[config.mk]
export PLATFORM = ihp-sg13g2
export DESIGN_NAME = instr_encoder
export DESIGN_NICKNAME = d
export VERILOG_FILES = /design/src/rtl/instr_encoder.sv
export SDC_FILE = /design/constraint.sdc
export NUM_CORES = 1
export LEC_CHECK = 0
export ABC_AREA = 0
export BUFFER_PORTS_ARGS = -buffer_cell sg13g2_buf_2
export CAP_MARGIN = 20
export CORE_AREA = 20 20 177 180
export CTS_CLUSTER_SIZE = 6
export DETAILED_ROUTE_END_ITERATION = 6
export DIE_AREA = 0 0 197 200
export MAX_ROUTING_LAYER = Metal4
export PLACE_DENSITY = 0.83
export RECOVER_POWER = 100
export SLEW_MARGIN = 30
export SYNTH_ARGS = -nofsm -noshare
export SYNTH_HDL_FRONTEND = slang
export SYNTH_SLANG_ARGS = --single-unit
[constraint.sdc]
create_clock -name clk -period 1.6 [get_ports clk]
set_input_delay 0.4 -clock clk [delete_from_list [all_inputs] [get_ports clk]]
set_output_delay 0.4 -clock clk [all_outputs]
set_load 0.005 [all_outputs]
[src/rtl/instr_encoder.sv]
// instr_encoder: packs symbolic RV32I-subset instructions into 32-bit machine
// words and writes them to consecutive instruction-memory byte addresses.
// Ports:
//   clk, rst_n (sync, active-low), clear (sync restart)
//   in_valid/in_ready handshake with op, rd, rs1, rs2, imm
//   mem_we/mem_addr/mem_wdata memory write port
//   count (words written), full (count == DEPTH), err (1-cycle reject pulse)
module instr_encoder #(
  parameter int unsigned DEPTH     = 256,
  parameter logic [31:0] BASE_ADDR = 32'h0
) (
  input  logic                     clk,
  input  logic                     rst_n,
  input  logic                     clear,
  input  logic                     in_valid,
  output logic                     in_ready,
  input  logic [4:0]               op,
  input  logic [4:0]               rd,
  input  logic [4:0]               rs1,
  input  logic [4:0]               rs2,
  input  logic [31:0]              imm,
  output logic                     mem_we,
  output logic [31:0]              mem_addr,
  output logic [31:0]              mem_wdata,
  output logic [$clog2(DEPTH):0]   count,
  output logic                     full,
  output logic                     err
);

  localparam int unsigned CW = $clog2(DEPTH) + 1;

  localparam logic [6:0] OPC_R   = 7'b0110011;
  localparam logic [6:0] OPC_I   = 7'b0010011;
  localparam logic [6:0] OPC_LD  = 7'b0000011;
  localparam logic [6:0] OPC_ST  = 7'b0100011;
  localparam logic [6:0] OPC_BR  = 7'b1100011;
  localparam logic [6:0] OPC_JAL = 7'b1101111;
  localparam logic [6:0] OPC_JR  = 7'b1100111;
  localparam logic [6:0] OPC_LUI = 7'b0110111;

  typedef enum logic [1:0] {S_IDLE, S_ENC, S_WRITE, S_FULL} state_t;

  state_t          r_state, w_state_nxt;
  logic [4:0]      r_op, r_rd, r_rs1, r_rs2;
  logic [31:0]     r_imm;
  logic            r_we, r_full, r_err;
  logic [31:0]     r_addr, r_wdata;
  logic [CW-1:0]   r_count;

  logic            w_we_nxt, w_full_nxt, w_err_nxt, w_cap;
  logic [31:0]     w_addr_nxt, w_wdata_nxt;
  logic [CW-1:0]   w_count_nxt;
  logic [31:0]     w_word;
  logic            w_ok;
  logic            w_i_ok, w_sh_ok, w_b_ok, w_j_ok, w_u_ok;

  // Immediate range checks on the captured two's-complement value
  assign w_i_ok  = (r_imm[31:11] == '0) || (r_imm[31:11] == '1);
  assign w_sh_ok = (r_imm[31:5] == '0);
  assign w_b_ok  = ((r_imm[31:12] == '0) || (r_imm[31:12] == '1)) && !r_imm[0];
  assign w_j_ok  = ((r_imm[31:20] == '0) || (r_imm[31:20] == '1)) && !r_imm[0];
  assign w_u_ok  = (r_imm[11:0] == '0);

  // Encoder: machine word and validity for the captured instruction
  always_comb begin
    w_word = '0;
    w_ok   = 1'b0;
    case (r_op)
      5'd0:  begin w_word = {7'b0000000, r_rs2, r_rs1, 3'b000, r_rd, OPC_R}; w_ok = 1'b1; end
      5'd1:  begin w_word = {7'b0100000, r_rs2, r_rs1, 3'b000, r_rd, OPC_R}; w_ok = 1'b1; end
      5'd2:  begin w_word = {7'b0000000, r_rs2, r_rs1, 3'b110, r_rd, OPC_R}; w_ok = 1'b1; end
      5'd3:  begin w_word = {7'b0000000, r_rs2, r_rs1, 3'b111, r_rd, OPC_R}; w_ok = 1'b1; end
      5'd4:  begin w_word = {7'b0000000, r_rs2, r_rs1, 3'b001, r_rd, OPC_R}; w_ok = 1'b1; end
      5'd5:  begin w_word = {7'b0000000, r_rs2, r_rs1, 3'b010, r_rd, OPC_R}; w_ok = 1'b1; end
      5'd6:  begin w_word = {7'b0000000, r_rs2, r_rs1, 3'b101, r_rd, OPC_R}; w_ok = 1'b1; end
      5'd7:  begin w_word = {r_imm[11:0], r_rs1, 3'b000, r_rd, OPC_I}; w_ok = w_i_ok; end
      5'd8:  begin w_word = {7'b0000000, r_imm[4:0], r_rs1, 3'b001, r_rd, OPC_I}; w_ok = w_sh_ok; end
      5'd9:  begin w_word = {r_imm[11:0], r_rs1, 3'b010, r_rd, OPC_I}; w_ok = w_i_ok; end
      5'd10: begin w_word = {7'b0000000, r_imm[4:0], r_rs1, 3'b101, r_rd, OPC_I}; w_ok = w_sh_ok; end
      5'd11: begin w_word = {r_imm[11:0], r_rs1, 3'b110, r_rd, OPC_I}; w_ok = w_i_ok; end
      5'd12: begin w_word = {r_imm[11:0], r_rs1, 3'b111, r_rd, OPC_I}; w_ok = w_i_ok; end
      5'd13: begin w_word = {r_imm[11:0], r_rs1, 3'b010, r_rd, OPC_LD}; w_ok = w_i_ok; end
      5'd14: begin w_word = {r_imm[11:5], r_rs2, r_rs1, 3'b010, r_imm[4:0], OPC_ST}; w_ok = w_i_ok; end
      5'd15: begin w_word = {r_imm[12], r_imm[10:5], r_rs2, r_rs1, 3'b000, r_imm[4:1], r_imm[11], OPC_BR}; w_ok = w_b_ok; end
      5'd16: begin w_word = {r_imm[12], r_imm[10:5], r_rs2, r_rs1, 3'b001, r_imm[4:1], r_imm[11], OPC_BR}; w_ok = w_b_ok; end
      5'd17: begin w_word = {r_imm[12], r_imm[10:5], r_rs2, r_rs1, 3'b100, r_imm[4:1], r_imm[11], OPC_BR}; w_ok = w_b_ok; end
      5'd18: begin w_word = {r_imm[12], r_imm[10:5], r_rs2, r_rs1, 3'b101, r_imm[4:1], r_imm[11], OPC_BR}; w_ok = w_b_ok; end
      5'd19: begin w_word = {r_imm[20], r_imm[10:1], r_imm[11], r_imm[19:12], r_rd, OPC_JAL}; w_ok = w_j_ok; end
      5'd20: begin w_word = {r_imm[11:0], r_rs1, 3'b000, r_rd, OPC_JR}; w_ok = w_i_ok; end
      5'd21: begin w_word = {r_imm[31:12], r_rd, OPC_LUI}; w_ok = w_u_ok; end
      default: begin w_word = '0; w_ok = 1'b0; end
    endcase
  end

  // Ready is combinational so a clear blocks the handshake in the same cycle
  assign in_ready = (r_state == S_IDLE) && !clear;
  assign w_cap    = in_valid && in_ready;

  // Next-state and next-output logic
  always_comb begin
    w_state_nxt = r_state;
    w_we_nxt    = 1'b0;
    w_err_nxt   = 1'b0;
    w_full_nxt  = r_full;
    w_count_nxt = r_count;
    w_addr_nxt  = r_addr;
    w_wdata_nxt = r_wdata;
    if (clear) begin
      w_state_nxt = S_IDLE;
      w_full_nxt  = 1'b0;
      w_count_nxt = '0;
      w_addr_nxt  = BASE_ADDR;
    end else begin
      case (r_state)
        S_IDLE: if (w_cap) w_state_nxt = S_ENC;
        S_ENC: begin
          if (w_ok) begin
            w_wdata_nxt = w_word;
            w_we_nxt    = 1'b1;
            w_state_nxt = S_WRITE;
          end else begin
            w_err_nxt   = 1'b1;
            w_state_nxt = S_IDLE;
          end
        end
        S_WRITE: begin
          w_count_nxt = r_count + CW'(1);
          w_addr_nxt  = r_addr + 32'd4;
          if (r_count + CW'(1) == CW'(DEPTH)) begin
            w_full_nxt  = 1'b1;
            w_state_nxt = S_FULL;
          end else begin
            w_state_nxt = S_IDLE;
          end
        end
        S_FULL:  w_state_nxt = S_FULL;
        default: w_state_nxt = S_IDLE;
      endcase
    end
  end

  // State and output registers
  always_ff @(posedge clk) begin
    if (!rst_n) begin
      r_state <= S_IDLE;
      r_we    <= 1'b0;
      r_err   <= 1'b0;
      r_full  <= 1'b0;
      r_count <= '0;
      r_addr  <= BASE_ADDR;
      r_wdata <= '0;
      r_op    <= '0;
      r_rd    <= '0;
      r_rs1   <= '0;
      r_rs2   <= '0;
      r_imm   <= '0;
    end else begin
      r_state <= w_state_nxt;
      r_we    <= w_we_nxt;
      r_err   <= w_err_nxt;
      r_full  <= w_full_nxt;
      r_count <= w_count_nxt;
      r_addr  <= w_addr_nxt;
      r_wdata <= w_wdata_nxt;
      if (w_cap) begin
        r_op  <= op;
        r_rd  <= rd;
        r_rs1 <= rs1;
        r_rs2 <= rs2;
        r_imm <= imm;
      end
    end
  end

  // A clear during the write cycle drops the word at the memory port
  assign mem_we    = r_we && !clear;
  assign mem_addr  = r_addr;
  assign mem_wdata = r_wdata;
  assign count     = r_count;
  assign full      = r_full;
  assign err       = r_err;

endmodule

[ihp-sg13g2_excerpts/config.mk]
# From ihp-sg13g2/config.mk (excerpt)
# The design's config.mk overrides what is set with ?=.
export DONT_USE_CELLS += \
sg13g2_lgcp_1 \
sg13g2_sighold \
sg13g2_slgcp_1 \
sg13g2_dfrbp_2
export IO_PLACER_V ?= Metal2
export IO_PLACER_H ?= Metal3
export MIN_ROUTING_LAYER    ?= Metal2
export MAX_ROUTING_LAYER    ?= Metal5
[ihp-sg13g2_excerpts/tech.lef]
# From ihp-sg13g2/lef/sg13g2_tech.lef (excerpt)
LAYER Metal2
  TYPE ROUTING ;
  DIRECTION VERTICAL ;
  PITCH 0.48 ;
  WIDTH 0.20 ;
END Metal2
LAYER Metal3
  TYPE ROUTING ;
  DIRECTION HORIZONTAL ;
  PITCH 0.42 ;
  WIDTH 0.20 ;
END Metal3
LAYER Metal4
  TYPE ROUTING ;
  DIRECTION VERTICAL ;
  PITCH 0.48 ;
  WIDTH 0.20 ;
END Metal4
LAYER Metal5
  TYPE ROUTING ;
  DIRECTION HORIZONTAL ;
  PITCH 0.42 ;
  WIDTH 0.20 ;
END Metal5
# From ihp-sg13g2/lef/sg13g2_stdcell.lef (excerpt)
SITE CoreSite
  CLASS CORE ;
  SIZE 0.48 BY 3.78 ;
END CoreSite
[ihp-sg13g2_excerpts/setRC.tcl]
# From ihp-sg13g2/setRC.tcl (excerpt)
# Resistance in kohm and capacitance in pF, per um of wire. Final timing uses extracted values instead.
set_layer_rc -layer Metal2 -resistance 2.53519E-03 -capacitance 1.69121E-04
set_layer_rc -layer Metal3 -resistance 1.54329E-03 -capacitance 1.82832E-04
set_layer_rc -layer Metal4 -resistance 6.31424E-04 -capacitance 1.66454E-04
set_layer_rc -layer Metal5 -resistance 6.84051E-04 -capacitance 8.57431E-05
set_wire_rc -signal -resistance 2.07259E-03 -capacitance 1.73072E-04
set_wire_rc -clock -resistance 2.48603E-03 -capacitance 1.44812E-04
[ihp-sg13g2_excerpts/cells.lib]
/* Excerpt of the cell library that the flow read, with its values unchanged. Cells: for some kinds
   of gate, the type with the most total area after synthesis of run 1. Some cells of the worst
   setup path after layout of run 1 are included. Some of that path's arcs have their delay table,
   with only the index points near the path's slews and loads. The other tables are samples, cut to
   their first index points. Other cells, attributes and tables are omitted. */
/* ihp-sg13g2/lib/sg13g2_stdcell_typ_1p20V_25C.lib */
library (sg13g2_stdcell_typ_1p20V_25C) {
  delay_model : table_lookup;
  capacitive_load_unit (1,pf);
  leakage_power_unit : "1pW";
  time_unit : "1ns";
  voltage_unit : "1V";
  input_threshold_pct_fall : 50;
  input_threshold_pct_rise : 50;
  nom_temperature : 25;
  nom_voltage : 1.2;
  output_threshold_pct_fall : 50;
  output_threshold_pct_rise : 50;
  slew_lower_threshold_pct_fall : 20;
  slew_lower_threshold_pct_rise : 20;
  slew_upper_threshold_pct_fall : 80;
  slew_upper_threshold_pct_rise : 80;
  operating_conditions (sg13g2_stdcell_typ_1p20V_25C) {
    process : 1;
    temperature : 25;
    voltage : 1.2;
  }
  power_lut_template (POWER_7x7ds1) {
    variable_1 : input_transition_time;
    variable_2 : total_output_net_capacitance;
  }
  lu_table_template (TIMING_DELAY_7x7ds1) {
    variable_1 : input_net_transition;
    variable_2 : total_output_net_capacitance;
  }
  power_lut_template (passive_POWER_7x1ds1) {
    variable_1 : input_transition_time;
  }
  cell (sg13g2_a21oi_1) {
    area : 9.072;
    cell_leakage_power : 114.477;
    pin (Y) {
      direction : "output";
      function : "!((A1*A2)+B1)";
      max_capacitance : 0.3;
      timing () {
        related_pin : "A1";
        timing_sense : negative_unate;
        timing_type : combinational;
        cell_rise (TIMING_DELAY_7x7ds1) {
          index_1 ("0.0966, 0.174");
          index_2 ("0.001, 0.0234");
          values ( \
            "0.0726478, 0.211162", \
            "0.0867366, 0.238452" \
          );
        }
      }
    }
    pin (A1) {
      direction : "input";
      capacitance : 0.00301392;
    }
    pin (A2) {
      direction : "input";
      capacitance : 0.00304949;
    }
    pin (B1) {
      direction : "input";
      capacitance : 0.00287829;
    }
  }
  cell (sg13g2_and2_1) {
    area : 9.072;
    cell_leakage_power : 137.61;
    pin (X) {
      direction : "output";
      function : "(A*B)";
      max_capacitance : 0.3;
    }
    pin (A) {
      direction : "input";
      capacitance : 0.00254256;
    }
    pin (B) {
      direction : "input";
      capacitance : 0.00253612;
    }
  }
  cell (sg13g2_and3_1) {
    area : 12.7008;
    pin (X) {
      direction : "output";
      function : "(A*B*C)";
      max_capacitance : 0.3;
      timing () {
        related_pin : "C";
        timing_sense : positive_unate;
        timing_type : combinational;
        cell_rise (TIMING_DELAY_7x7ds1) {
          index_1 ("0.0186, 0.0966, 0.174, 0.3294");
          index_2 ("0.001, 0.0234");
          values ( \
            "0.102966, 0.178324", \
            "0.132, 0.208011", \
            "0.152779, 0.230248", \
            "0.18448, 0.264937" \
          );
        }
      }
    }
    pin (A) {
      direction : "input";
      capacitance : 0.00253572;
    }
    pin (B) {
      direction : "input";
      capacitance : 0.00251441;
    }
    pin (C) {
      direction : "input";
      capacitance : 0.00252248;
    }
  }
  cell (sg13g2_buf_1) {
    area : 7.2576;
    pin (X) {
      direction : "output";
      function : "A";
      max_capacitance : 0.3;
      timing () {
        related_pin : "A";
        timing_sense : positive_unate;
        timing_type : combinational;
        cell_fall (TIMING_DELAY_7x7ds1) {
          index_1 ("0.0186, 0.0966");
          index_2 ("0.001, 0.0234, 0.039");
          values ( \
            "0.0526983, 0.107891, 0.142774", \
            "0.0854813, 0.142136, 0.177085" \
          );
        }
      }
    }
    pin (A) {
      direction : "input";
      capacitance : 0.00226339;
    }
  }
  cell (sg13g2_dfrbpq_1) {
    area : 48.9888;
    cell_leakage_power : 510.516;
    pin (Q) {
      direction : "output";
      function : "IQ";
      max_capacitance : 0.3;
      timing () {
        related_pin : "CLK";
        timing_sense : non_unate;
        timing_type : rising_edge;
        cell_fall (TIMING_DELAY_7x7ds1) {
          index_1 ("0.0186, 0.0966");
          index_2 ("0.001, 0.0234, 0.039");
          values ( \
            "0.154285, 0.209118, 0.243731", \
            "0.191894, 0.246853, 0.281603" \
          );
        }
      }
    }
    pin (CLK) {
      direction : "input";
      capacitance : 0.00276968;
      internal_power () {
        rise_power (passive_POWER_7x1ds1) {
          index_1 ("0.0186, 0.0966");
          values ( \
            "0.0110468, 0.0106605" \
          );
        }
      }
    }
    pin (D) {
      direction : "input";
      capacitance : 0.00141962;
    }
    pin (RESET_B) {
      direction : "input";
      capacitance : 0.00508666;
    }
    ff (IQ,IQN) {
      clear : "RESET_B'";
      clocked_on : "CLK";
      next_state : "D";
    }
  }
  cell (sg13g2_mux2_1) {
    area : 18.144;
    cell_leakage_power : 246.339;
    pin (X) {
      direction : "output";
      function : "(!S*A0)+(S*A1)";
      max_capacitance : 0.3;
      internal_power () {
        related_pin : "S";
        rise_power (POWER_7x7ds1) {
          index_1 ("0.0186, 0.0966, 0.174");
          index_2 ("0.001, 0.0234, 0.039");
          values ( \
            "0.00907677, 0.00945737, 0.00948487", \
            "0.00898543, 0.00934673, 0.00940513", \
            "0.00895423, 0.00924473, 0.00930633" \
          );
        }
      }
    }
    pin (A0) {
      direction : "input";
      capacitance : 0.00278055;
    }
    pin (A1) {
      direction : "input";
      capacitance : 0.00288461;
    }
    pin (S) {
      direction : "input";
      capacitance : 0.00505031;
    }
  }
  cell (sg13g2_nand3_1) {
    area : 9.072;
    pin (Y) {
      direction : "output";
      function : "!(A*B*C)";
      max_capacitance : 0.3;
      timing () {
        related_pin : "A";
        timing_sense : negative_unate;
        timing_type : combinational;
        cell_fall (TIMING_DELAY_7x7ds1) {
          index_1 ("0.0186, 0.0966, 0.174");
          index_2 ("0.001, 0.0234, 0.039");
          values ( \
            "0.0439296, 0.180243, 0.273306", \
            "0.0694206, 0.217081, 0.310674", \
            "0.0856332, 0.252329, 0.347774" \
          );
        }
      }
      timing () {
        related_pin : "C";
        timing_sense : negative_unate;
        timing_type : combinational;
        cell_fall (TIMING_DELAY_7x7ds1) {
          index_1 ("0.0186, 0.0966, 0.174");
          index_2 ("0.001, 0.0234");
          values ( \
            "0.0571511, 0.192513", \
            "0.0828929, 0.223763", \
            "0.099889, 0.250183" \
          );
        }
      }
    }
    pin (A) {
      direction : "input";
      capacitance : 0.00287977;
    }
    pin (B) {
      direction : "input";
      capacitance : 0.00300949;
    }
    pin (C) {
      direction : "input";
      capacitance : 0.00297917;
    }
  }
  cell (sg13g2_nor4_2) {
    area : 21.7728;
    pin (Y) {
      direction : "output";
      function : "!(A+B+C+D)";
      max_capacitance : 0.6;
      timing () {
        related_pin : "B";
        timing_sense : negative_unate;
        timing_type : combinational;
        cell_rise (TIMING_DELAY_7x7ds1) {
          index_1 ("0.0186, 0.0966");
          index_2 ("0.001, 0.0468, 0.078");
          values ( \
            "0.106402, 0.381209, 0.565723", \
            "0.131772, 0.407908, 0.592791" \
          );
        }
      }
    }
    pin (A) {
      direction : "input";
      capacitance : 0.00575888;
    }
    pin (B) {
      direction : "input";
      capacitance : 0.00571716;
    }
    pin (C) {
      direction : "input";
      capacitance : 0.00567206;
    }
    pin (D) {
      direction : "input";
      capacitance : 0.00553397;
    }
  }
  cell (sg13g2_o21ai_1) {
    area : 9.072;
    cell_leakage_power : 126.64;
    pin (Y) {
      direction : "output";
      function : "!((A1+A2)*B1)";
      max_capacitance : 0.3;
    }
    pin (A1) {
      direction : "input";
      capacitance : 0.00337155;
    }
    pin (A2) {
      direction : "input";
      capacitance : 0.0033406;
    }
    pin (B1) {
      direction : "input";
      capacitance : 0.00320963;
    }
  }
}
# Word level (Yosys, flattened, before mapping)
# Cells that the tools add are included.
# totals
output_inout_bits	77
in_bits	56
elab_cells	79
regBits	130
# op_classes
mux	8
n_reduce_logical	25
eq_ne	29
add_sub_neg	2
bitwise	3
# op_table
operator	count
32-bit case mux with 22 select lines	1
5-bit by 4-bit == test with 1-bit output, second input constant	8
32-bit by 3-bit adder with 32-bit output, second input constant	1
5-bit == test, second input constant	6
27-bit zero test	1
12-bit zero test	2
21-bit == test, second input constant	1
21-bit zero test	1
20-bit == test, second input constant	1
5-bit by 3-bit == test with 1-bit output, second input constant	4
20-bit zero test	1
7-bit OR reduction	2
12-bit == test, second input constant	1
5-bit by 2-bit == test with 1-bit output, second input constant	2
9-bit by 1-bit adder with 9-bit output, second input constant	1
9-bit == test, second input constant	1
2-bit case mux with 4 select lines	1
2-bit two-way mux	3
1-bit case mux with 6 select lines	1
5-bit by 1-bit == test with 1-bit output, second input constant	1
1-bit logical AND	5
5-bit zero test	1
2-bit == test, second input constant	2
2-bit OR reduction	2
11 further kinds	17

# Logic depth before layout (Yosys ltp)
# Gate-level depths: netlist of run 1.
# depth
depth_word	6
mapped_depth	11
depth_no_buf	7

# Least setup slack after synthesis of run 1
# Ideal clock, no wire load.
# synth_path
kind	register to register
start	register r_state[1]
end	register r_addr[28], in the netlist mem_addr[28]
setup_ns	0.126
n_path_buf	2
arrival_time_ns	1.464
synth_period_minus_slack_ns	1.591
path_slack_ns	0.009
path_stages_with_launch	10
required_time_ns	1.474
cell_sequence	dfrbpq_1 > nor2b_2 > buf_8 > nand4_1 > nor4_2 > nand4_1 > or2_2 > buf_4 > or3_1 > a21oi_1
# synth_between
elab_chain_len	1
# synth_rtl
element	line_no	text
start: declaration	43	state_t r_state, w_state_nxt;
start signal: assignment	158	r_state <= w_state_nxt;
2-bit == test	114	case (r_state)
end signal: assignment	163	r_addr <= w_addr_nxt;
end: declaration	47	logic [31:0] r_addr, r_wdata;
# Every way passes these cells.
# A chain may end at the register's enable or synchronous reset.

# Worst setup path after layout of run 1
# layout_path
start	register r_imm[27]
end	register r_wdata[7], in the netlist mem_wdata[7]
# layout_between
elab_chain_len	5
elab_cells_between_ends	14
classes_between	3 x eq/ne; 1 x mux; 10 x reduce/logical
# layout_rtl
element	line_no	text
start: declaration	45	logic [31:0] r_imm;
start signal: assignment	170	r_imm <= imm;
20-bit == test (tied with other cells)	60	assign w_b_ok = ((r_imm[31:12] == '0) || (r_imm[31:12] == '1)) && !r_imm[0];
1-bit logical OR (on tied branches)	60, 61	
1-bit logical AND (on tied branches)	60, 61	
1-bit case mux with 6 select lines (*)	68	case (r_op)
3-bit AND reduction (no source line) (*)	--	
end signal: assignment	164	r_wdata <= w_wdata_nxt;
end: declaration	47	
# Mark *: on every way between the ends. The rest lies on a longest branch, timed or not.

# The excerpt's cells in the synthesized netlist of run 1
# synth_cells_by_type
cell_type	count	total_area_um2
dfrbpq_1	127	6221.6
mux2_1	55	997.9
and2_1	65	589.7
o21ai_1	61	553.4
a21oi_1	45	408.2
buf_1	53	384.7
nand3_1	33	299.4
and3_1	7	88.9
nor4_2	2	43.5
types not in the excerpt (26)	287	2762.7
total	735	12350.0

# Slew, load and delay along the final worst setup path of run 1
# With extracted wires. A load is pins plus wire; the timer also models wire resistance, so a delay can differ from the table's value at that load.
# layout_launch
kind	register to register
launch_clock_arrival_ns	0.3650
# layout_arcs
cell_type	pins	edge_in_out	wire_delay_in_ns	input_slew_ns	output_load_pF	cell_delay_ns	out_arrival_ns
dfrbpq_1	CLK->Q	rise->fall	0.0000	0.0228	0.0216	0.2066	0.5716
nor4_2	B->Y	fall->rise	0.0003	0.0739	0.0060	0.1547	0.7266
and3_1	C->X	rise->rise	0.0001	0.1168	0.0150	0.1850	0.9116
nand3_1	A->Y	rise->fall	0.0003	0.0775	0.0072	0.1030	1.0150
a21o_1	B1->X	fall->fall	0.0001	0.0929	0.0063	0.1365	1.1515
buf_1	A->X	fall->fall	0.0000	0.0367	0.0041	0.0679	1.2195
nand3_1	B->Y	fall->rise	0.0000	0.0231	0.0106	0.0586	1.2782
buf_2	A->X	rise->rise	0.0001	0.0698	0.0270	0.1208	1.3991
buf_2	A->X	rise->rise	0.0002	0.0654	0.0262	0.1174	1.5166
nand3_1	C->Y	rise->fall	0.0001	0.0637	0.0112	0.1348	1.6515
a21oi_1	A1->Y	fall->rise	0.0002	0.1156	0.0057	0.1060	1.7578
# layout_capture
arrival_time_ns	1.7579
required_time_ns	1.8293
path_slack_ns	0.0714

==> impl_metrics.env, run 1 <==
export IMPL_startpoint_type="flip-flop"
export IMPL_r2r_end="mem_wdata[7]$_SDFFE_PN0P_"
export IMPL_setup_viol=0
export IMPL_cts_buffer_depth=3
export IMPL_tap_cells=0
export IMPL_area_growth_pct=31.6
export IMPL_critPathLaunch="r_imm[27]$_SDFFE_PN0P_"
export IMPL_grt_pass1_wl_um=41500
export IMPL_fill_cells=1182
export IMPL_fin_util_pct=67.0
export IMPL_synth_top_cell_area_share_pct=50.4
export IMPL_slew_violations=0
export IMPL_min_period_ns=1.53
export IMPL_grt_start_max_net_pins=17
export IMPL_vias=6111
export IMPL_drc=0
export IMPL_rows=41
export IMPL_seq_area_frac_synth_pct=50.4
export IMPL_gr_usage_all_layers_pct=12.8
export IMPL_worstHoldStart="in_valid"
export IMPL_finalWirelength_um=27100
export IMPL_rsz0062_at_grt="yes"
export IMPL_synth_top_cell_by_area="dfrbpq_1"
export IMPL_dp_hpwl_um=21100
export IMPL_power_total_mw=9.09
export IMPL_design_core_area_um2=24300
export IMPL_clock_sinks=127
export IMPL_wl_per_cell_um=24.9
export IMPL_violations="fanout limit"
export IMPL_min_period_over_period_pct=95.5
export IMPL_timing_hold_ws_ns=0.238
export IMPL_rrSetupSlack_ns=0.07
export IMPL_port_buffers=130
export IMPL_globalplace_congestion=0.713
export IMPL_initial_core_util_pct=50.9
export IMPL_relSlewSlack_pct=88.8
export IMPL_drtAntennaViolNets=0
export IMPL_crit_required_ns=1.83
export IMPL_yosys_top_cells_area="dfrbpq_1 (50%), mux2_1 (8.1%), and2_1 (4.8%), o21ai_1 (4.5%), a21oi_1 (3.3%)"
export IMPL_min_path_type="in2reg"
export IMPL_endpoint="mem_wdata[7]$_SDFFE_PN0P_"
export IMPL_synth_seq_cells=127
export IMPL_root_buffer="buf_8"
export IMPL_skew_ns=0.0104
export IMPL_synth_area_um2=12400
export IMPL_tightest_slew_ns=0.282
export IMPL_diodes=0
export IMPL_drv_fanout=1
export IMPL_wl_metal4_um=736
export IMPL_nNetsFinal=1145
export IMPL_leakagePower_nw=601
export IMPL_routed_via_density=5.62
export IMPL_syn_inst=735
export IMPL_drive_gt1_share_pct=13.4
export IMPL_timing_rr_start="r_imm[27]$_SDFFE_PN0P_"
export IMPL_wl_metal2_um=14000
export IMPL_r2r_cells=10
export IMPL_yosys_warnings=1
export IMPL_path_max_fanout=7
export IMPL_drtIter0Drc=329
export IMPL_syn_mean_instance_area_um2=16.8
export IMPL_final_setup_worst_slack_ns=0.0714
export IMPL_cts_made_buffers=49
export IMPL_die_w_um=197
export IMPL_preCtsSetupSlack_ns=0.0274
export IMPL_worst_setup_hold_path_clk_slew_ns=0.02
export IMPL_max_freq_mhz=654
export IMPL_overflow=0
export IMPL_path_class="reg2reg"
export IMPL_dieArea_um2=39400
export IMPL_antenna_found_initial=0
export IMPL_power_density_nw_per_um2=559
export IMPL_finalHoldViolCount=0
export IMPL_status="complete, but fails checks"
export IMPL_htree_levels=5
export IMPL_cp_arrival_ns=1.76
export IMPL_die_h_um=200
export IMPL_synth_cell_types=35
export IMPL_critPathCaptureType="flip-flop"
export IMPL_dr_pass1_iters=4
export IMPL_ir_drop_mv=11.6
export IMPL_cap_violations=0
export IMPL_cts_tree="built"
export IMPL_clk_latency_ns=0.37
export IMPL_grt_pass1_vias=6381
export IMPL_pin_count=133
export IMPL_dr_wl_metal3_um=12400
==> flip-flops by register name, indices dropped and copies added (netlist names), 5 cells and up <==
name / count
count: 9
r_imm: 32
r_rd: 5
mem_wdata: 31
mem_addr: 30
r_rs2: 5
r_op: 5
r_rs1: 5
==> Yosys cell counts, drive strengths merged <==
cell type and count:
a21o 4, a21oi 45, a221oi 4, a22oi 17, and2 65, and3 7, and4 7, buf 61
dfrbpq 127, inv 28, mux2 55, nand2 44, nand2b 8, nand3 33, nand3b 6, nand4 16
nor2 55, nor2b 4, nor3 23, nor4 14, o21ai 61, or2 7, or3 5, or4 6
tiehi 1, tielo 1, xnor2 16, xor2 15
==> cells by family after synthesis <==
logic type             share of synthesized area (%)
buffers and inverters                           5.22
flip-flops                                      50.4
other                                          0.118
AND/OR/NAND/NOR                                 22.4
AO/OA/AOI/OAI                                   10.2
XOR/XNOR                                        3.64
multiplexers                                    8.08
==> what timing repair did <==
item | CTS | global route
setup buffers | 0 | 7
setup endpoints to repair | 0 | 39
hold buffers | 0 | 0
gates resized for setup | 0 | 27
endpoints found under the hold margin | 0 | 0
==> critical path, stage by stage, from the launching register on <==
cell and delay (ns):
dfrbpq_1 0.21, nor4_2 0.15, and3_1 0.18, nand3_1 0.10, a21o_1 0.14, buf_1 0.07, nand3_1 0.06, buf_2 0.12
buf_2 0.12, nand3_1 0.13, a21oi_1 0.11
==> cell type report <==
| type | count | area, um2 | area share (%) |
|---|---|---|---|
| Timing Repair Buffer | 237 | 1880 | 11.6 |
| Multi-Input combinational cell | 517 | 5540 | 34.1 |
| Sequential cell | 127 | 6240 | 38.4 |
| Inverter | 28 | 152 | 0.938 |
| Clock inverter | 1 | 5.44 | 0.0335 |
| Clock buffer | 49 | 1500 | 9.25 |
| Tie cell | 129 | 936 | 5.76 |
==> layout by cell type (no fill, tap or decap), types with 5 or more instances in the layout <==
cell / count
or2_1: 6
dfrbpq_1: 118
and4_1: 7
xor2_1: 15
nand3b_1: 6
nor2_1: 54
buf_8: 34
nand2_1: 44
nor4_2: 5
inv_1: 29
nor3_1: 19
nand3_1: 33
buf_16: 16
nand2b_1: 8
a22oi_1: 17
and3_1: 6
a21oi_1: 44
xnor2_1: 16
dfrbpq_2: 9
o21ai_1: 61
mux2_1: 55
or4_1: 6
nor4_1: 9
or3_1: 5
nand4_1: 16
and2_1: 64
tiehi: 127
buf_1: 164
buf_2: 69
==> metrics by stage <==
| stage | std cells | instance area [um2] | TNS, ns |
|---|---|---|---|
| after floorplan | 862 | 13300 | 0 |
| after global placement | 1032 | 14800 | 0 |
| after detailed placement | 1032 | 14800 | 0 |
| after CTS | 1082 | 16300 | 0 |
| after global routing | 1088 | 16300 | -0.0632 |
| final | 1088 | 16300 | 0 |
==> layer usage <==
layer	global-route usage [%]	share of wire (%)	vias to the layer above
Metal4	0.240	2.7	0
Metal5	-	0	-
Metal1	-	-	3237
Metal2	22.4	52	2751
Metal3	15.0	46	123
==> report_power, final <==
part | switching, mW | internal, mW
logic | 0.269 | 0.227
clock network | 1.19 | 2.96
registers | 0.0433 | 4.40
total | 1.50 | 7.59
==> worst min path at each step <==
stage,end,slack [ns],cells past startpoint
after global placement,mem_wdata[23]$_SDFFE_PN0P_,0.28,2
after CTS,r_state[0]$_SDFFE_PP0P_,0.23,3
final,r_state[0]$_SDFFE_PP0P_,0.24,3
after floorplan,mem_wdata[13]$_SDFFE_PN0P_,0.28,2
after global routing,r_state[0]$_SDFFE_PP0P_,0.24,3
after detailed placement,mem_wdata[22]$_SDFFE_PN0P_,0.29,2
Power figures use the tool's default switching activity.
==> run 2, diff against run 1 <==
--- a/config.mk
+++ b/config.mk
@@ -8,13 +8,13 @@
 export ABC_AREA = 0
 export BUFFER_PORTS_ARGS = -buffer_cell sg13g2_buf_2
 export CAP_MARGIN = 20
-export CORE_AREA = 20 20 177 180
+export CORE_AREA = 20 20 197 200
 export CTS_CLUSTER_SIZE = 6
 export DETAILED_ROUTE_END_ITERATION = 6
-export DIE_AREA = 0 0 197 200
+export DIE_AREA = 0 0 217 220
 export MAX_ROUTING_LAYER = Metal4
-export PLACE_DENSITY = 0.83
-export RECOVER_POWER = 100
+export PLACE_DENSITY = 0.69
+export RECOVER_POWER = 50
 export SLEW_MARGIN = 30
 export SYNTH_ARGS = -nofsm -noshare
 export SYNTH_HDL_FRONTEND = slang
==> impl_metrics.env, run 2 (same netlist as run 1, synthesis figures left out) <==
export IMPL_antenna_found_initial=0
export IMPL_htree_levels=5
export IMPL_grt_use_metal3_pct=12.5
export IMPL_cap_violations=0
export IMPL_worst_setup_hold_path_clk_slew_ns=0.02
export IMPL_min_path_type="in2reg"
export IMPL_rrSetupSlack_ns=0.04
export IMPL_cts_buffer_depth=3
export IMPL_setup_viol=0
export IMPL_layout_common_cells="buf_2 (149), tiehi (127), dfrbpq_1 (119)"
export IMPL_worstHoldStart="rst_n"
export IMPL_grt_use_metal4_pct=0.224
export IMPL_clock_sinks=127
export IMPL_pin_count=133
export IMPL_die_h_um=220
export IMPL_dr_pass1_iters=6
export IMPL_crit_required_ns=1.84
export IMPL_routed_via_density=5.57
export IMPL_tap_cells=0
export IMPL_vias=6062
export IMPL_diodes=0
export IMPL_dieArea_um2=47700
export IMPL_ir_drop_mv=10.0
export IMPL_dp_hpwl_um=22000
export IMPL_max_freq_mhz=641
export IMPL_relSlewSlack_pct=84.1
export IMPL_drive_gt1_share_pct=21.0
export IMPL_stdcell_area_um2=16500
export IMPL_min_period_ns=1.56
export IMPL_leakagePower_nw=982
export IMPL_grt_pass1_vias=6339
export IMPL_skew_ns=0.00634
export IMPL_status="complete, but fails checks"
export IMPL_min_period_over_period_pct=97.6
export IMPL_rows=46
export IMPL_largest_reg_flops=32
export IMPL_cts_made_buffers=49
export IMPL_design_core_area_um2=30700
export IMPL_critPathCaptureType="flip-flop"
export IMPL_path_max_fanout=5
export IMPL_clk_latency_ns=0.37
export IMPL_critPathLaunch="r_state[1]$_SDFFE_PP0P_"
export IMPL_root_buffer="buf_8"
export IMPL_rsz0062_at_grt="yes"
export IMPL_cp_arrival_ns=1.80
export IMPL_grt_start_max_net_pins=17
export IMPL_dr_wl_metal3_um=12500
export IMPL_power_density_nw_per_um2=552
export IMPL_violations="fanout limit"
export IMPL_startpoint_type="flip-flop"
export IMPL_nNetsFinal=1146
export IMPL_placed_area_um2=14700
export IMPL_wl_metal2_um=14700
export IMPL_setup_tns_ns=0
export IMPL_initial_core_util_pct=40.2
export IMPL_regMostFlops="r_imm"
export IMPL_drtIter0Drc=270
export IMPL_wl_metal4_um=779
export IMPL_path_class="reg2reg"
export IMPL_finalHoldViolCount=0
export IMPL_globalplace_congestion=0.685
export IMPL_timing_rr_start="r_state[1]$_SDFFE_PP0P_"
export IMPL_overflow=0
export IMPL_final_common_cell="buf_2"
export IMPL_drc=0
export IMPL_cts_tree="built"
export IMPL_slew_violations=0
export IMPL_port_buffers=130
export IMPL_grt_busiest_layer="Metal2"
export IMPL_cts_hold_buffers=0
export IMPL_grt_pass1_wl_um=42600
export IMPL_drv_fanout=1
export IMPL_fin_util_pct=53.6
export IMPL_power_total_mw=9.09
export IMPL_tightest_slew_ns=0.400
export IMPL_timing_hold_ws_ns=0.237
export IMPL_gr_usage_all_layers_pct=10.8
export IMPL_drtAntennaViolNets=0
export IMPL_finalWirelength_um=28000
export IMPL_gr_usage_metal2_pct=19.2
export IMPL_wl_per_cell_um=25.7
export IMPL_area_growth_pct=33.3
export IMPL_die_w_um=217
[run 2: power breakdown]
group	switching [mW]	total, mW	internal [mW]
clock network	1.18	4.14	2.96
registers	0.0478	4.45	4.40
logic	0.268	0.508	0.240
total	1.49	9.09	7.60
[run 2: final cells by class]
| type | count | area, um2 |
|---|---|---|
| clock buffers | 49 | 1500 |
| clock inverters | 1 | 5.44 |
| fillers | 1757 | 14200 |
| inverters | 28 | 152 |
| multi-input cells | 517 | 5560 |
| flip-flops and latches | 127 | 6240 |
| tie cells | 129 | 936 |
| repair buffers | 238 | 2080 |
[run 2: worst max-delay path, stage by stage (launching register included)]
cell	delay, ns
dfrbpq_2	0.18
nor2b_2	0.12
nand4_1	0.19
nor4_2	0.23
nand4_1	0.17
buf_2	0.13
nor4_2	0.11
buf_2	0.13
a21o_1	0.11
a21oi_1	0.06
[run 2: repair_timing]
item / in CTS / in global routing
endpoints found under the setup margin: 4 / 40
pin swaps: 1 / 11
gates resized for setup: 1 / 27
setup buffers: 1 / 12
[run 2: worst paths after layout]
path | endpoint | cells past startpoint
worst min-delay path | r_imm[2]$_SDFFE_PN0P_ | 2
worst min register to register | mem_wdata[20]$_SDFFE_PN0P_ | 2
worst max-delay path | mem_addr[30]$_SDFFE_PP0P_ | 9
worst max register to register | mem_addr[30]$_SDFFE_PP0P_ | 9
[run 2: through the flow]
stage	setup WS (ns)	cells
6_report	0.0388	1089
5_1_grt	-0.0639	1089
4_1_cts	0.00192	1077
3_5_place_dp	0.000211	1026
3_3_place_gp	-0.0149	1026
2_1_floorplan	0.00927	862
[run 2: metal layers]
layer / vias up / part of all wire, %
Metal5: - / 0
Metal4: 0 / 2.8
Metal3: 147 / 45
Metal2: 2687 / 52
Metal1: 3228 / -
==> run 3, diff against run 2 <==
--- a/config.mk
+++ b/config.mk
@@ -12,6 +12,7 @@
 export CTS_CLUSTER_SIZE = 6
 export DETAILED_ROUTE_END_ITERATION = 6
 export DIE_AREA = 0 0 217 220
+export GPL_TIMING_DRIVEN = 0
 export MAX_ROUTING_LAYER = Metal4
 export PLACE_DENSITY = 0.69
 export RECOVER_POWER = 50
==> impl_metrics.env, run 3 (same netlist as run 1, synthesis figures left out) <==
export IMPL_area_growth_pct=37.2
export IMPL_largest_reg_flops=32
export IMPL_root_buffer="buf_8"
export IMPL_nNetsFinal=1177
export IMPL_routed_via_density=5.59
export IMPL_design_core_area_um2=30700
export IMPL_path_delay_family="buffers and inverters"
export IMPL_path_class="reg2reg"
export IMPL_max_freq_mhz=631
export IMPL_power_density_nw_per_um2=542
export IMPL_worst_path_buf_inv=5
export IMPL_drc=0
export IMPL_cts_buffer_depth=3
export IMPL_cts_hold_buffers=0
export IMPL_die_h_um=220
export IMPL_skew_ns=0.0187
export IMPL_clock_sinks=127
export IMPL_tap_cells=0
export IMPL_fin_util_pct=55.2
export IMPL_drive_gt1_share_pct=16.1
export IMPL_cp_cell_sequence="buf_8 -> buf_16 -> and3_1 -> o21ai_1 -> a221oi_1 -> a21o_1 -> nand3_1 -> buf_2 -> buf_8 -> buf_16 -> and4_1 -> nor3_2"
export IMPL_grt_busiest_layer="Metal2"
export IMPL_crit_required_ns=1.83
export IMPL_min_period_over_period_pct=99.0
export IMPL_antenna_found_initial=0
export IMPL_finalWirelength_um=30100
export IMPL_vias=6265
export IMPL_power_total_mw=9.18
export IMPL_grt_use_metal4_pct=0.103
export IMPL_startpoint_type="flip-flop"
export IMPL_status="complete, but fails checks"
export IMPL_layout_common_cells="buf_1 (175), tiehi (127), dfrbpq_1 (123)"
export IMPL_final_common_cell="buf_1"
export IMPL_dp_cells=1035
export IMPL_cp_arrival_ns=1.81
export IMPL_gr_usage_metal2_pct=20.4
export IMPL_setup_tns_ns=0
export IMPL_tightest_slew_ns=0.275
export IMPL_cap_violations=0
export IMPL_slew_violations=0
export IMPL_initial_core_util_pct=40.2
export IMPL_htree_levels=5
export IMPL_ir_drop_mv=9.94
export IMPL_grt_pass1_wl_um=45400
export IMPL_preCtsSetupSlack_ns=-0.640
export IMPL_setup_viol=0
export IMPL_grt_start_max_net_pins=17
export IMPL_drtAntennaViolNets=0
export IMPL_globalplace_congestion=0.676
export IMPL_final_setup_worst_slack_ns=0.0156
export IMPL_grt_use_metal3_pct=13.9
export IMPL_violations="fanout limit"
export IMPL_timing_hold_ws_ns=0.265
export IMPL_dieArea_um2=47700
export IMPL_clk_latency_ns=0.37
export IMPL_stdcell_count=1120
export IMPL_drv_fanout=1
export IMPL_rsz0062_at_grt="yes"
export IMPL_worst_setup_hold_path_clk_slew_ns=0.02
export IMPL_overflow=0
export IMPL_stdcell_area_um2=16900
export IMPL_timing_critical_path_slowest_stage_cell="dfrbpq_2"
export IMPL_grt_pass1_vias=6495
export IMPL_die_w_um=217
export IMPL_relSlewSlack_pct=89.0
export IMPL_dr_pass1_iters=5
export IMPL_regMostFlops="r_imm"
export IMPL_placed_area_um2=14800
export IMPL_path_max_fanout=8
export IMPL_critPathCaptureType="flip-flop"
export IMPL_port_buffers=129
export IMPL_min_path_type="in2reg"
export IMPL_pin_count=133
export IMPL_wl_per_cell_um=26.9
export IMPL_leakagePower_nw=964
export IMPL_drtIter0Drc=292
export IMPL_finalHoldViolCount=0
export IMPL_gr_usage_all_layers_pct=11.7
export IMPL_diodes=0
export IMPL_rows=46
export IMPL_worst_path_largest_cell_delay_ns=0.20
export IMPL_dp_hpwl_um=23200
export IMPL_cts_tree="built"
export IMPL_min_period_ns=1.58
export IMPL_cts_made_buffers=49
-- run 3: cell count changes in the layout (fill, tap and decap cells not counted), sizes merged --
cell and delta:
buf +31
-- run 3: area by class of cell --
class | count | area (um2)
Tie cell | 129 | 936
Timing Repair Buffer | 215 | 1950
Inverter | 28 | 152
Sequential cell | 127 | 6230
Clock inverter | 1 | 5.44
Fill cell | 1725 | 13800
Multi-Input combinational cell | 517 | 5630
Buffer | 54 | 537
Clock buffer | 49 | 1500
-- run 3: worst reg2reg max path, stage delays in order (launching register included) --
cell and delay [ns]:
dfrbpq_2 0.20, buf_8 0.08, buf_16 0.07, and3_1 0.13
o21ai_1 0.07, a221oi_1 0.16, a21o_1 0.15, nand3_1 0.11
buf_2 0.13, buf_8 0.09, buf_16 0.08, and4_1 0.08
nor3_2 0.09
-- run 3: path summary, 6_finish.rpt --
path	from	to	slack, ns	cells past startpoint
setup / recovery	r_op[0]$_SDFFE_PN0P_	mem_wdata[23]$_SDFFE_PN0P_	0.02	12
hold / removal	in_valid	r_state[0]$_SDFFE_PP0P_	0.27	3
setup reg to reg	r_op[0]$_SDFFE_PN0P_	mem_wdata[23]$_SDFFE_PN0P_	0.02	12
hold reg to reg	mem_wdata[18]$_SDFFE_PN0P_	mem_wdata[18]$_SDFFE_PN0P_	0.30	2
-- run 3: report_power, final --
part           switching [mW]  internal (mW)
logic                   0.300          0.307
clock network            1.16           2.96
registers              0.0508           4.40
-- run 3: routing by layer --
layer	up-vias	share of wire (%)	routed length, um
Metal3	215	46	13800
Metal1	3288	-	-
Metal2	2762	50	15000
Metal4	0	4.5	1350
Metal5	-	0	0
-- run 3: repair_timing --
item                                    CTS  global route
resized for setup                        50            43
setup buffers                            30            19
endpoints found under the hold margin     0             0
pin swaps                                14            31
endpoints found under the setup margin   44            53
